[config.mk]
export PLATFORM = ihp-sg13g2
export DESIGN_NAME = loop_operand_sequencer
export DESIGN_NICKNAME = d
export VERILOG_FILES = /design/src/rtl/loop_seq_pkg.sv /design/src/rtl/loop_index_counter.sv /design/src/rtl/loop_operand_sequencer.sv
export SDC_FILE = /design/constraint.sdc
export NUM_CORES = 1
export LEC_CHECK = 0
export BUFFER_PORTS_ARGS = -buffer_cell sg13g2_buf_1
export CAP_MARGIN = 25
export CORE_ASPECT_RATIO = 0.8
export CORE_MARGIN = 20
export CORE_UTILIZATION = 30
export DETAILED_ROUTE_END_ITERATION = 10
export GPL_ROUTABILITY_DRIVEN = 1
export GPL_TIMING_DRIVEN = 0
export PLACE_DENSITY = 0.5
export SLEW_MARGIN = 30
export SYNTH_ARGS = -nofsm -noshare
export SYNTH_HDL_FRONTEND = slang
export SYNTH_SLANG_ARGS = --single-unit
export TNS_END_PERCENT = 5
[constraint.sdc]
create_clock -name clk -period 0.99 [get_ports clk]
set_input_delay 0.0495 -clock clk [delete_from_list [all_inputs] [get_ports clk]]
set_output_delay 0.0495 -clock clk [all_outputs]
set_load 0.02 [all_outputs]
[src/rtl/loop_seq_pkg.sv]
// loop_seq_pkg: sequencer state type and default operand-stream parameters shared with the downstream stage
package loop_seq_pkg;
  localparam int WIDTH_DEF = 3;
  localparam int LAST_DEF = 7;
  localparam int STEP_DEF = 1;
  typedef enum logic [1:0] {IDLE, RUN, DONE} state_e;
endpackage

[src/rtl/loop_index_counter.sv]
// loop_index_counter: beat index counter with clear, enable and terminal-count flag
module loop_index_counter #(
  parameter int LAST = 7,
  parameter int IW = 3
) (
  input  logic          clk,
  input  logic          rst_n,
  input  logic          clr,
  input  logic          en,
  output logic [IW-1:0] cnt,
  output logic          tc
);
  logic [IW-1:0] cnt_q, cnt_d;
  always_comb cnt_d = clr ? '0 : en ? cnt_q + IW'(1) : cnt_q;
  always_ff @(posedge clk or negedge rst_n)
    if (!rst_n) cnt_q <= '0;
    else cnt_q <= cnt_d;
  assign cnt = cnt_q;
  assign tc = cnt_q == IW'(LAST);
endmodule

[src/rtl/loop_operand_sequencer.sv]
// loop_operand_sequencer: steps an index 0..LAST and streams seed+k*STEP operands over valid/ready
module loop_operand_sequencer
  import loop_seq_pkg::*;
#(
  parameter int WIDTH = WIDTH_DEF,
  parameter int LAST = LAST_DEF,
  parameter int STEP = STEP_DEF,
  parameter int IW = (LAST > 0) ? $clog2(LAST + 1) : 1
) (
  input  logic             clk,
  input  logic             rst_n,
  input  logic             start,
  input  logic             abort,
  input  logic [WIDTH-1:0] seed_a,
  input  logic [WIDTH-1:0] seed_b,
  input  logic [WIDTH-1:0] seed_c,
  output logic [WIDTH-1:0] a,
  output logic [WIDTH-1:0] b,
  output logic [WIDTH-1:0] c,
  output logic             valid,
  input  logic             ready,
  output logic [IW-1:0]    index,
  output logic             busy,
  output logic             done
);
  localparam logic [WIDTH-1:0] STEP_W = WIDTH'(STEP);
  state_e state_q, state_d;
  logic valid_q, valid_d, clr, en, tc;
  logic [WIDTH-1:0] a_q, a_d, b_q, b_d, c_q, c_d;
  wire xfer = valid_q && ready;
  loop_index_counter #(.LAST(LAST), .IW(IW)) u_cnt (
    .clk(clk), .rst_n(rst_n), .clr(clr), .en(en), .cnt(index), .tc(tc)
  );
  // abort overrides everything, including a same-cycle transfer or start
  always_comb begin
    state_d = state_q;
    valid_d = valid_q;
    a_d = a_q;
    b_d = b_q;
    c_d = c_q;
    clr = 1'b0;
    en = 1'b0;
    if (abort) begin
      state_d = IDLE;
      valid_d = 1'b0;
    end else begin
      case (state_q)
        IDLE: if (start) begin
          state_d = RUN;
          valid_d = 1'b1;
          a_d = seed_a;
          b_d = seed_b;
          c_d = seed_c;
          clr = 1'b1;
        end
        RUN: if (xfer) begin
          if (tc) begin
            state_d = DONE;
            valid_d = 1'b0;
          end else begin
            en = 1'b1;
            a_d = a_q + STEP_W;
            b_d = b_q + STEP_W;
            c_d = c_q + STEP_W;
          end
        end
        default: state_d = IDLE;
      endcase
    end
  end
  always_ff @(posedge clk or negedge rst_n)
    if (!rst_n) begin
      state_q <= IDLE;
      valid_q <= 1'b0;
      a_q <= '0;
      b_q <= '0;
      c_q <= '0;
    end else begin
      state_q <= state_d;
      valid_q <= valid_d;
      a_q <= a_d;
      b_q <= b_d;
      c_q <= c_d;
    end
  assign a = a_q;
  assign b = b_q;
  assign c = c_q;
  assign valid = valid_q;
  assign busy = state_q != IDLE;
  assign done = state_q == DONE;
endmodule

== Word level (Yosys, flattened, before mapping) ==
Index checks and enable logic that the tools add are counted.

* Flip-flop bits (word level): 15
* Logic and storage cells: 60
* Output and inout bits: 15

* Reductions and logical operators: 9
* Mux-type cells: 31
* Bitwise logic cells: 1
* Add/sub/neg operators: 4
* Equality and inequality tests: 9

{| class="wikitable"
|+ Operators with widths
! cell !! count
|-
| 3-bit 2-to-1 mux || 11
|-
| 3-bit one-hot mux with 2 select lines || 3
|-
| 3-bit by 1-bit adder with 3-bit output (second input constant) || 4
|-
| 1-bit 2-to-1 mux || 11
|-
| 3-bit inequality test (second input constant) || 3
|-
| 2-bit 2-to-1 mux || 4
|-
| 2-bit inequality test (second input constant) || 3
|-
| 2-bit nonzero test || 3
|-
| 5-bit AND reduction || 1
|-
| 2-bit one-hot mux with 2 select lines || 1
|-
| 4-bit AND reduction || 1
|-
| 3-bit equality test (second input constant) || 1
|-
| 3-bit AND reduction || 1
|-
| 3-bit nonzero test || 1
|-
| 2-bit by 1-bit equality test with 1-bit output (second input constant) || 1
|-
| 2-bit equality test (second input constant) || 1
|-
| 2-bit zero test || 1
|-
| 1-bit one-hot mux with 2 select lines || 1
|-
| 1-bit logical AND || 1
|-
| 1-bit NOT || 1
|}

== Logic depth before layout (Yosys ltp) ==
Gate-level depths: netlist (run 1).

* Depth after elaboration: 7
* Depth in mapped cells: 6
* Mapped depth without buffers: 4

== Modules after synthesis ==
From an unflattened synthesis (run 1), not the netlist that was laid out.

* Cell total of the unflattened synthesis: 98
* Area, all modules: 1542.0 um2

{| class="wikitable"
|+ By module, submodules not included
! module !! times used !! seq. area each (um2) !! area each (um2) !! cells each
|-
| loop_operand_sequencer || 1 || 587.9 || 1300.7 || 86
|-
| loop_index_counter || 1 || 147.0 || 241.3 || 12
|}

== Worst setup path before layout (run 1) ==
Ideal clock, no wire load.

* Path kind: register to register
* Start point: reg u_cnt.cnt_q[0], in the netlist u_cnt.cnt[0]
* End point: reg a_q[1], in the netlist a[1]
* Setup time: 0.119 ns
* Setup slack: -0.030 ns
* Stages on the path, launching flop included: 5
* Buffers on the path: 0
* Required time: 0.871 ns
* Arrival: 0.901 ns
* Period minus slack after synthesis: 1.020 ns
* Cells stage by stage: dfrbpq_1 -> and3_1 -> nor4_2 -> nor2_2 -> mux2_1

* Longest elaborated chain between the ends: 3

{| class="wikitable"
|+ Ends and longest elaborated chain
! what !! line !! source
|-
| start: declaration || loop_index_counter.sv:13 || <nowiki>logic [IW-1:0] cnt_q, cnt_d;</nowiki>
|-
| start signal: assignment || loop_index_counter.sv:17 || <nowiki>else cnt_q <= cnt_d;</nowiki>
|-
| 3-bit equality test || loop_index_counter.sv:19 || <nowiki>assign tc = cnt_q == IW'(LAST);</nowiki>
|-
| 2-bit inequality test (no line) || - ||
|-
| 5-bit AND reduction (no line) || - ||
|-
| end signal: assignment || loop_operand_sequencer.sv:75 || <nowiki>a_q <= '0;</nowiki>
|-
| end signal: assignment || loop_operand_sequencer.sv:81 || <nowiki>a_q <= a_d;</nowiki>
|-
| end: declaration || loop_operand_sequencer.sv:29 || <nowiki>logic [WIDTH-1:0] a_q, a_d, b_q, b_d, c_q, c_d;</nowiki>
|}

No other way between the ends.
A chain may end at the register's enable or synchronous reset.

== Worst setup path in the final report (run 1) ==
* Start point: reg state_q[1]
* End point: reg b_q[1], in the netlist b[1]

* Longest elaborated chain between the ends: 3

{| class="wikitable"
|+ Ends and longest elaborated chain
! what !! line !! source
|-
| start: declaration || loop_operand_sequencer.sv:27 || <nowiki>state_e state_q, state_d;</nowiki>
|-
| start signal: assignment || loop_operand_sequencer.sv:79 || <nowiki>state_q <= state_d;</nowiki>
|-
| 2-bit by 1-bit equality test with 1-bit output / 2-bit zero test (equally long branches) || loop_operand_sequencer.sv:47 || <nowiki>case (state_q)</nowiki>
|-
| 2-bit inequality test (no line) / 2-bit nonzero test (equally long branches) || - ||
|-
| 5-bit AND reduction (no line) || - ||
|-
| end signal: assignment || loop_operand_sequencer.sv:76 || <nowiki>b_q <= '0;</nowiki>
|-
| end signal: assignment || loop_operand_sequencer.sv:82 || <nowiki>b_q <= b_d;</nowiki>
|-
| end: declaration || loop_operand_sequencer.sv:29 ||
|}

Parallel ways exist; a longest one is shown, timed or not.

==> metrics.md, run 1 <==
| Metric | Value |
|---|---|
| #FFs+latches synth | 15 |
| Largest net degree at the start of global routing | 9 |
| Setup violations, final | 6 |
| Core Util, Final | 42.0% |
| H-Tree Depth | 2 |
| LEAKAGE | 181 nW |
| CTS tree | built |
| Via density | roughly 5.6 |
| Multi-input gate area | 784 sq um |
| Max-fanout violation count | 0 |
| Clock slew at reported path FFs | 0.04 ns |
| Status | complete, but fails checks |
| Num CTS Buffers | 5 |
| Synth top area share | roughly 47% |
| Sequential Area | approximately 740 sq um |
| Failing checks | negative setup slack |
| Maximum vdd drop | 5.49 mV |
| MaxCap Viol Count | 0 |
| Final Critical Period | ~1 ns |
| CP max FO | 4 |
| Clock root buffer | buf_4 |
| Final ANT Viol Nets | 0 |
| DPL Wire Length | 2820 um |
| I/O pin cnt | 29 |
| Drt wl/cell | 23.7 um |
| Worst endpoint data arrival time | 1.07 ns |
| Sink Count | 15 |
| Setup CP Type | reg2reg |
| GRT Total Usage | 4.14% |
| Fmax achieved | 990 MHz |
| Drt pass-1 iters | 4 |
| Hold Path Class | in2reg |
| Tap cells | 0 |
| Netlist cell types | 27 |
| WP data required | 1.05 ns |
| Post-synthesis cell count | 102 |
| Detailed Route Iter0 Violations | 40 |
| Die Y-Extent | approximately 100 um |
| Final GP Congestion | 0.472 |
| Syn avg cell area | 15.4 sq um |
| Post-layout total power | 0.00186 W |
| Critical path launch point type | flop |
| Critical path endpoint category | flop |
| Starting Density | 32.2% |
| Sequential share of the synthesized area | around 47% |
| Worst Slack Setup Final | -0.0199 ns |
| Nets@finish | 171 |
| Syn nets | 116 |
| Slew Viols, Final | 0 |
| Most area-hungry cell type in the Yosys netlist | dfrbpq_1 |
| Row cnt | 16 |
| Latest clock arrival within the worst-skew pair | 0.18 ns |
| N_diodes | 0 |
| Vias in the first global route | 872 |
| # DRC | 0 |
| Max_slew headroom | 90.3% |
| Actual slew at the worst max-slew pin | 0.243 ns |
| Post-Route WL | 3700 um |
| Die area | approximately 13000 sq um |
| Most common cell in the netlist | nand2_1 |
| Endpoints failing hold | 0 |
| Total gr overflow | 0 |
| Clock skew | 0.00464 ns |
| RSZ-0062 raised after global routing | true |
| Commonest register cell after synthesis | dfrbpq_1 |
| Initial antenna violation count | 0 |
| DIE WIDTH | 121 um |
| Final Cycle Share | 102% |
| Layout fillers | 327 |
| Fraction of layout cells with a size suffix above 1 | 14.1% |
| Via count | 871 |
| P per Cell Area | roughly 910 nW/um^2 |
| Synth cell count leaders | nand2_1 (16), dfrbpq_1 (15), o21ai_1 (11), nand3_1 (9) |
| Ys Warns | 1 |
| Port buffer count | 28 |
| First-pass GRT wire length | 5580 um |
| Core Box Area | roughly 4900 sq um |
| Synthesis-to-finish area growth | 30.3% |
| Synth area leaders | dfrbpq_1 (47%), nand2_1 (7.4%), o21ai_1 (6.4%), nand3_1 (5.2%), mux2_1 (3.5%) |
| Maximum root-to-sink buffer count | 2 |
| Cell area after synthesis | 1570 sq um |
registers in the layout, indices dropped and copies added (netlist names):
| name | cells |
|---|---|
| a | 3 |
| b | 3 |
| c | 3 |
| state_q | 2 |
| u_cnt.cnt | 3 |
| valid | 1 |
logic make-up after synthesis:
| kind of cell | after synthesis | synth area share [%] |
|---|---|---|
| AO/OA/AOI/OAI | 21 | 13.5 |
| XOR/XNOR | 2 | 1.85 |
| buffers and inverters | 10 | 4.39 |
| flip-flops | 15 | 46.8 |
| multiplexers | 3 | 3.46 |
| AND/OR/NAND/NOR | 51 | 30.0 |
worst max-delay path, cell delays in order, from the launching register on:
cell and delay, ns:
dfrbpq_2 0.20, nand2b_1 0.10, buf_1 0.08, or4_1 0.20, buf_4 0.11, a221oi_1 0.13, o21ai_1 0.07
routing by layer:
metal	vias up	global-route usage [%]	wire [um]
Metal1	480	-	-
Metal3	12	6.29	1550
Metal2	379	10.8	2090
Metal5	-	0	0
Metal4	0	0	52
cells in the final DEF (no fill, tap or decap):
cell      synthesis  routed
buf_2             0       3
nand3_1           9       9
nand2b_1          2       2
and2_1            2       1
or4_1             1       1
or2_1             1       1
and3_2            0       1
nand2_2           0       1
nor2_2            1       1
nor3_1            6       5
nand2_1          16      15
dfrbpq_2          0       3
dfrbpq_1         15      12
mux2_1            3       3
nand3b_1          1       1
nor4_2            1       1
or3_1             2       2
inv_1             6       7
and4_1            1       1
a21o_1            2       2
a221oi_1          2       2
xor2_1            1       1
xnor2_1           1       1
a22oi_1           2       2
nor3_2            0       1
o21ai_1          11      11
a21oi_1           4       4
buf_4             1       9
nor2b_2           0       1
buf_1             3      45
and3_1            2       1
nor2b_1           3       2
nor2_1            3       3
and2_2            0       1
timing repair:
item | in CTS | in global routing
setup buffers | 12 | 5
setup endpoints to repair | 13 | 12
hold buffers | 0 | 0
resized for setup | 12 | 5
pin swaps | 8 | 7
layout make-up:
| cell class | instances | area share (%) |
|---|---|---|
| timing repair buffer | 49 | 18.6 |
| sequential | 15 | 36.2 |
| clock inverter | 1 | 0.266 |
| buffer | 3 | 1.51 |
| clock buffer | 5 | 3.55 |
| multi-input combinational | 77 | 38.3 |
| inverter | 6 | 1.60 |
metrics by stage:
stage | instance area (sq um) | setup WS (ns) | setup TNS (ns) | hold slack, ns | instances
floorplan | 1570 | -0.0304 | -0.116 | 0.102 | 102
global placement | 1770 | -0.239 | -1.73 | 0.246 | 130
detailed placement | 1810 | -0.439 | -3.99 | 0.250 | 135
CTS | 2010 | -0.0517 | -0.261 | 0.0578 | 152
global route | 2050 | -0.0947 | -0.781 | 0.0569 | 156
finish | 2050 | -0.0199 | -0.0605 | 0.0617 | 156
worst paths after layout:
| path | start | endpoint | slack (ns) | depth (start not counted) |
|---|---|---|---|---|
| max | state_q[1] | b[1] | -0.02 | 6 |
| min | seed_c[0] | c[0] | 0.06 | 3 |
| max reg2reg | state_q[1] | b[1] | -0.02 | 6 |
| min reg2reg | u_cnt.cnt[2] | u_cnt.cnt[2] | 0.32 | 2 |
| max in group asynchronous | rst_n | u_cnt.cnt[2] | 0.66 | 2 |
| min in group asynchronous | rst_n | state_q[0] | 0.30 | 2 |
power by group:
part | switching (W) | internal [W] | total [W]
combinational | 0.000250 | 0.000187 | 0.000437
sequential | 0.0000912 | 0.000996 | 0.00109
clock | 0.000144 | 0.000188 | 0.000332
total | 0.000486 | 0.00137 | 0.00186
No activity file was read; power rests on OpenSTA's default activity.
==> run 2: changes to the inputs <==
Settings changed: CORE_AREA from default to 20 20 83 86, CORE_ASPECT_RATIO 0.8 to default, CORE_MARGIN 20 to default, CORE_UTILIZATION 30 to default, DIE_AREA from default to 0 0 103 106, PLACE_DENSITY 0.5 to 0.62.
Clock period 0.99 ns to 1.2 ns, I/O delays scaled along.
==> metrics.md, run 2 (same netlist as run 1, synthesis figures left out) <==
| Metric | Value |
|---|---|
| Initial antenna violation count | 0 (unchanged) |
| Maximum root-to-sink buffer count | 2 (unchanged) |
| Slew Viols, Final | 0 (unchanged) |
| Via density | 6.00 (was 5.58) |
| Starting Density | 41.6% (was 32.2%) |
| Final hold slack | 0.0805 ns (was 0.0617 ns) |
| Synthesis-to-finish area growth | 22.7% (was 30.3%) |
| Vias in the first global route | 857 (was 872) |
| Core Box Area | 3770 sq um (was 4880 sq um) |
| Critical path endpoint category | flop (unchanged) |
| Clock root buffer | buf_2 (was buf_4) |
| Num CTS Buffers | 5 (unchanged) |
| Clock power frac | 14.0% (was 17.9%) |
| Post-layout total power | 0.00145 W (was 0.00186 W) |
| Final GP Congestion | 0.502 (was 0.472) |
| WP data required | 1.28 ns (was 1.05 ns) |
| Post-route insts no fill | 148 (was 156) |
| Worst Slack Setup Final | 0.0643 ns (was -0.0199 ns) |
| Nets@finish | 163 (was 171) |
| Most frequent cells in the layout | buf_1 (39), nand2_1 (16), dfrbpq_1 (13) (was buf_1 (45), nand2_1 (15), dfrbpq_1 (12)) |
| Final Critical Period | 1.14 ns (was 1.01 ns) |
| Sink Count | 15 (unchanged) |
| Actual slew at the worst max-slew pin | 0.271 ns (was 0.243 ns) |
| Placed cells | 135 (unchanged) |
| Core Util, Final | 51.1% (was 42.0%) |
| Post-CTS Hold Buffers | 0 (unchanged) |
| Die area | 10900 sq um (was 12700 sq um) |
| Combinational share of power | 24.3% (was 23.5%) |
| Setup violations, final | 0 (was 6) |
| DP Worst Slack | -0.168 ns (was -0.439 ns) |
| Psw | 0.000396 W (was 0.000486 W) |
| I/O pin cnt | 29 (unchanged) |
| P_int | 0.00105 W (was 0.00137 W) |
| Tap cells | 0 (unchanged) |
| First-pass GRT wire length | 5460 um (was 5580 um) |
| Total gr overflow | 0 (unchanged) |
| N_diodes | 0 (unchanged) |
| Final Cycle Share | 94.6% (was 102%) |
| Commonest non-fill, non-tap cell in the layout | buf_1 (unchanged) |
| Post-Route WL | 3540 um (was 3700 um) |
| Max-fanout violation count | 0 (unchanged) |
| Status | complete, no violations (was complete, but fails checks) |
| H-Tree Depth | 2 (unchanged) |
| Worst endpoint data arrival time | 1.22 ns (was 1.07 ns) |
| Setup CP Type | reg2reg (unchanged) |
| Critical path launch point type | flop (unchanged) |
| Final ANT Viol Nets | 0 (unchanged) |
| Sw Share | 27.4% (was 26.2%) |
| Detailed Route Iter0 Violations | 37 (was 40) |
| Fmax achieved | 881 MHz (was 990 MHz) |
| Sequential share of power | 61.7% (was 58.6%) |
| Die Y-Extent | 106 um (was 105 um) |
| Clock skew | 0.00924 ns (was 0.00464 ns) |
| Drt wl/cell | 23.9 um (was 23.7 um) |
| LEAKAGE | 120 nW (was 181 nW) |
| DPL Wire Length | 2620 um (was 2820 um) |
| DIE WIDTH | 103 um (was 121 um) |
| GRT Total Usage | 4.73% (was 4.14%) |
| Fraction of layout cells with a size suffix above 1 | 9.46% (was 14.1%) |
| Max_slew headroom | 89.2% (was 90.3%) |
| Drt pass-1 iters | 4 (unchanged) |
| Hold Path Class | in2reg (unchanged) |
| P per Cell Area | 751 nW/um^2 (was 907 nW/um^2) |
| CP max FO | 8 (was 4) |
| Clock slew at reported path FFs | 0.06 ns (was 0.04 ns) |
| Row cnt | 16 (unchanged) |
| Via count | 888 (was 871) |
| Endpoints failing hold | 0 (unchanged) |
| Maximum vdd drop | 5.43 mV (was 5.49 mV) |
| Port buffer count | 28 (unchanged) |
| MaxCap Viol Count | 0 (unchanged) |
| Largest net degree at the start of global routing | 9 (unchanged) |
| # DRC | 0 (unchanged) |
| Latest clock arrival within the worst-skew pair | 0.19 ns (was 0.18 ns) |
| CTS tree | built (unchanged) |
==> run 2: per-layer routing <==
layer   global-route usage, %  share of wire [%]  vias up  routed length [um]
Metal5                      0                  0        -                   0
Metal1                      -                  -      459                   -
Metal2                   12.2                 52      406                1830
Metal4                      0                2.9        0                 103
Metal3                   7.41                 45       23                1610
==> run 2: critical path, stage by stage (launching register included) <==
cell and delay [ns]:
dfrbpq_2 0.21, nand2b_1 0.11, buf_4 0.09, buf_4 0.09, nor4_2 0.20, buf_1 0.15, o21ai_1 0.07, a21o_1 0.12
==> run 2: area by class of cell <==
class                   count  area (sq um)
plain buffers               4          36.3
repair buffers             40           303
flip-flops and latches     15           738
inverters                   6          32.7
multi-input cells          77           767
clock inverters             1          5.44
clock buffers               5          45.4
fillers                   243          1850
==> run 2: power by group through the flow <==
stage / Sequential (W) / Combinational, W / Clock (W)
3_3_place_gp: 0.000895 / 0.000336 / 0
6_report: 0.000894 / 0.000352 / 0.000202
2_1_floorplan: 0.000950 / 0.000166 / 0
5_1_grt: 0.000905 / 0.000388 / 0.000228
4_1_cts: 0.000893 / 0.000351 / 0.000208
3_5_place_dp: 0.000903 / 0.000344 / 0
==> run 2: timing repair <==
item                                    4_1_cts  5_1_grt
setup buffers                                 3        4
pin swaps                                     2        2
endpoints found under the setup margin       11       12
resized for setup                             2        4
==> run 2: final timing paths <==
path	from	to	slack (ns)	cells after the start
worst max-delay path	state_q[1]	a[2]	0.06	7
worst min-delay path	seed_b[0]	b[0]	0.08	3
worst max register to register	state_q[1]	a[2]	0.06	7
worst min register to register	u_cnt.cnt[2]	u_cnt.cnt[2]	0.31	2
max in group asynchronous	rst_n	a[1]	0.88	2
min in group asynchronous	rst_n	c[1]	0.29	2
==> run 2: metrics by stage <==
step / area (sq um) / TNS (ns)
detailed placement: 1810 / -0.921
global placement: 1770 / 0
global route: 1930 / -0.0322
finish: 1930 / 0
floorplan: 1570 / 0
CTS: 1890 / 0
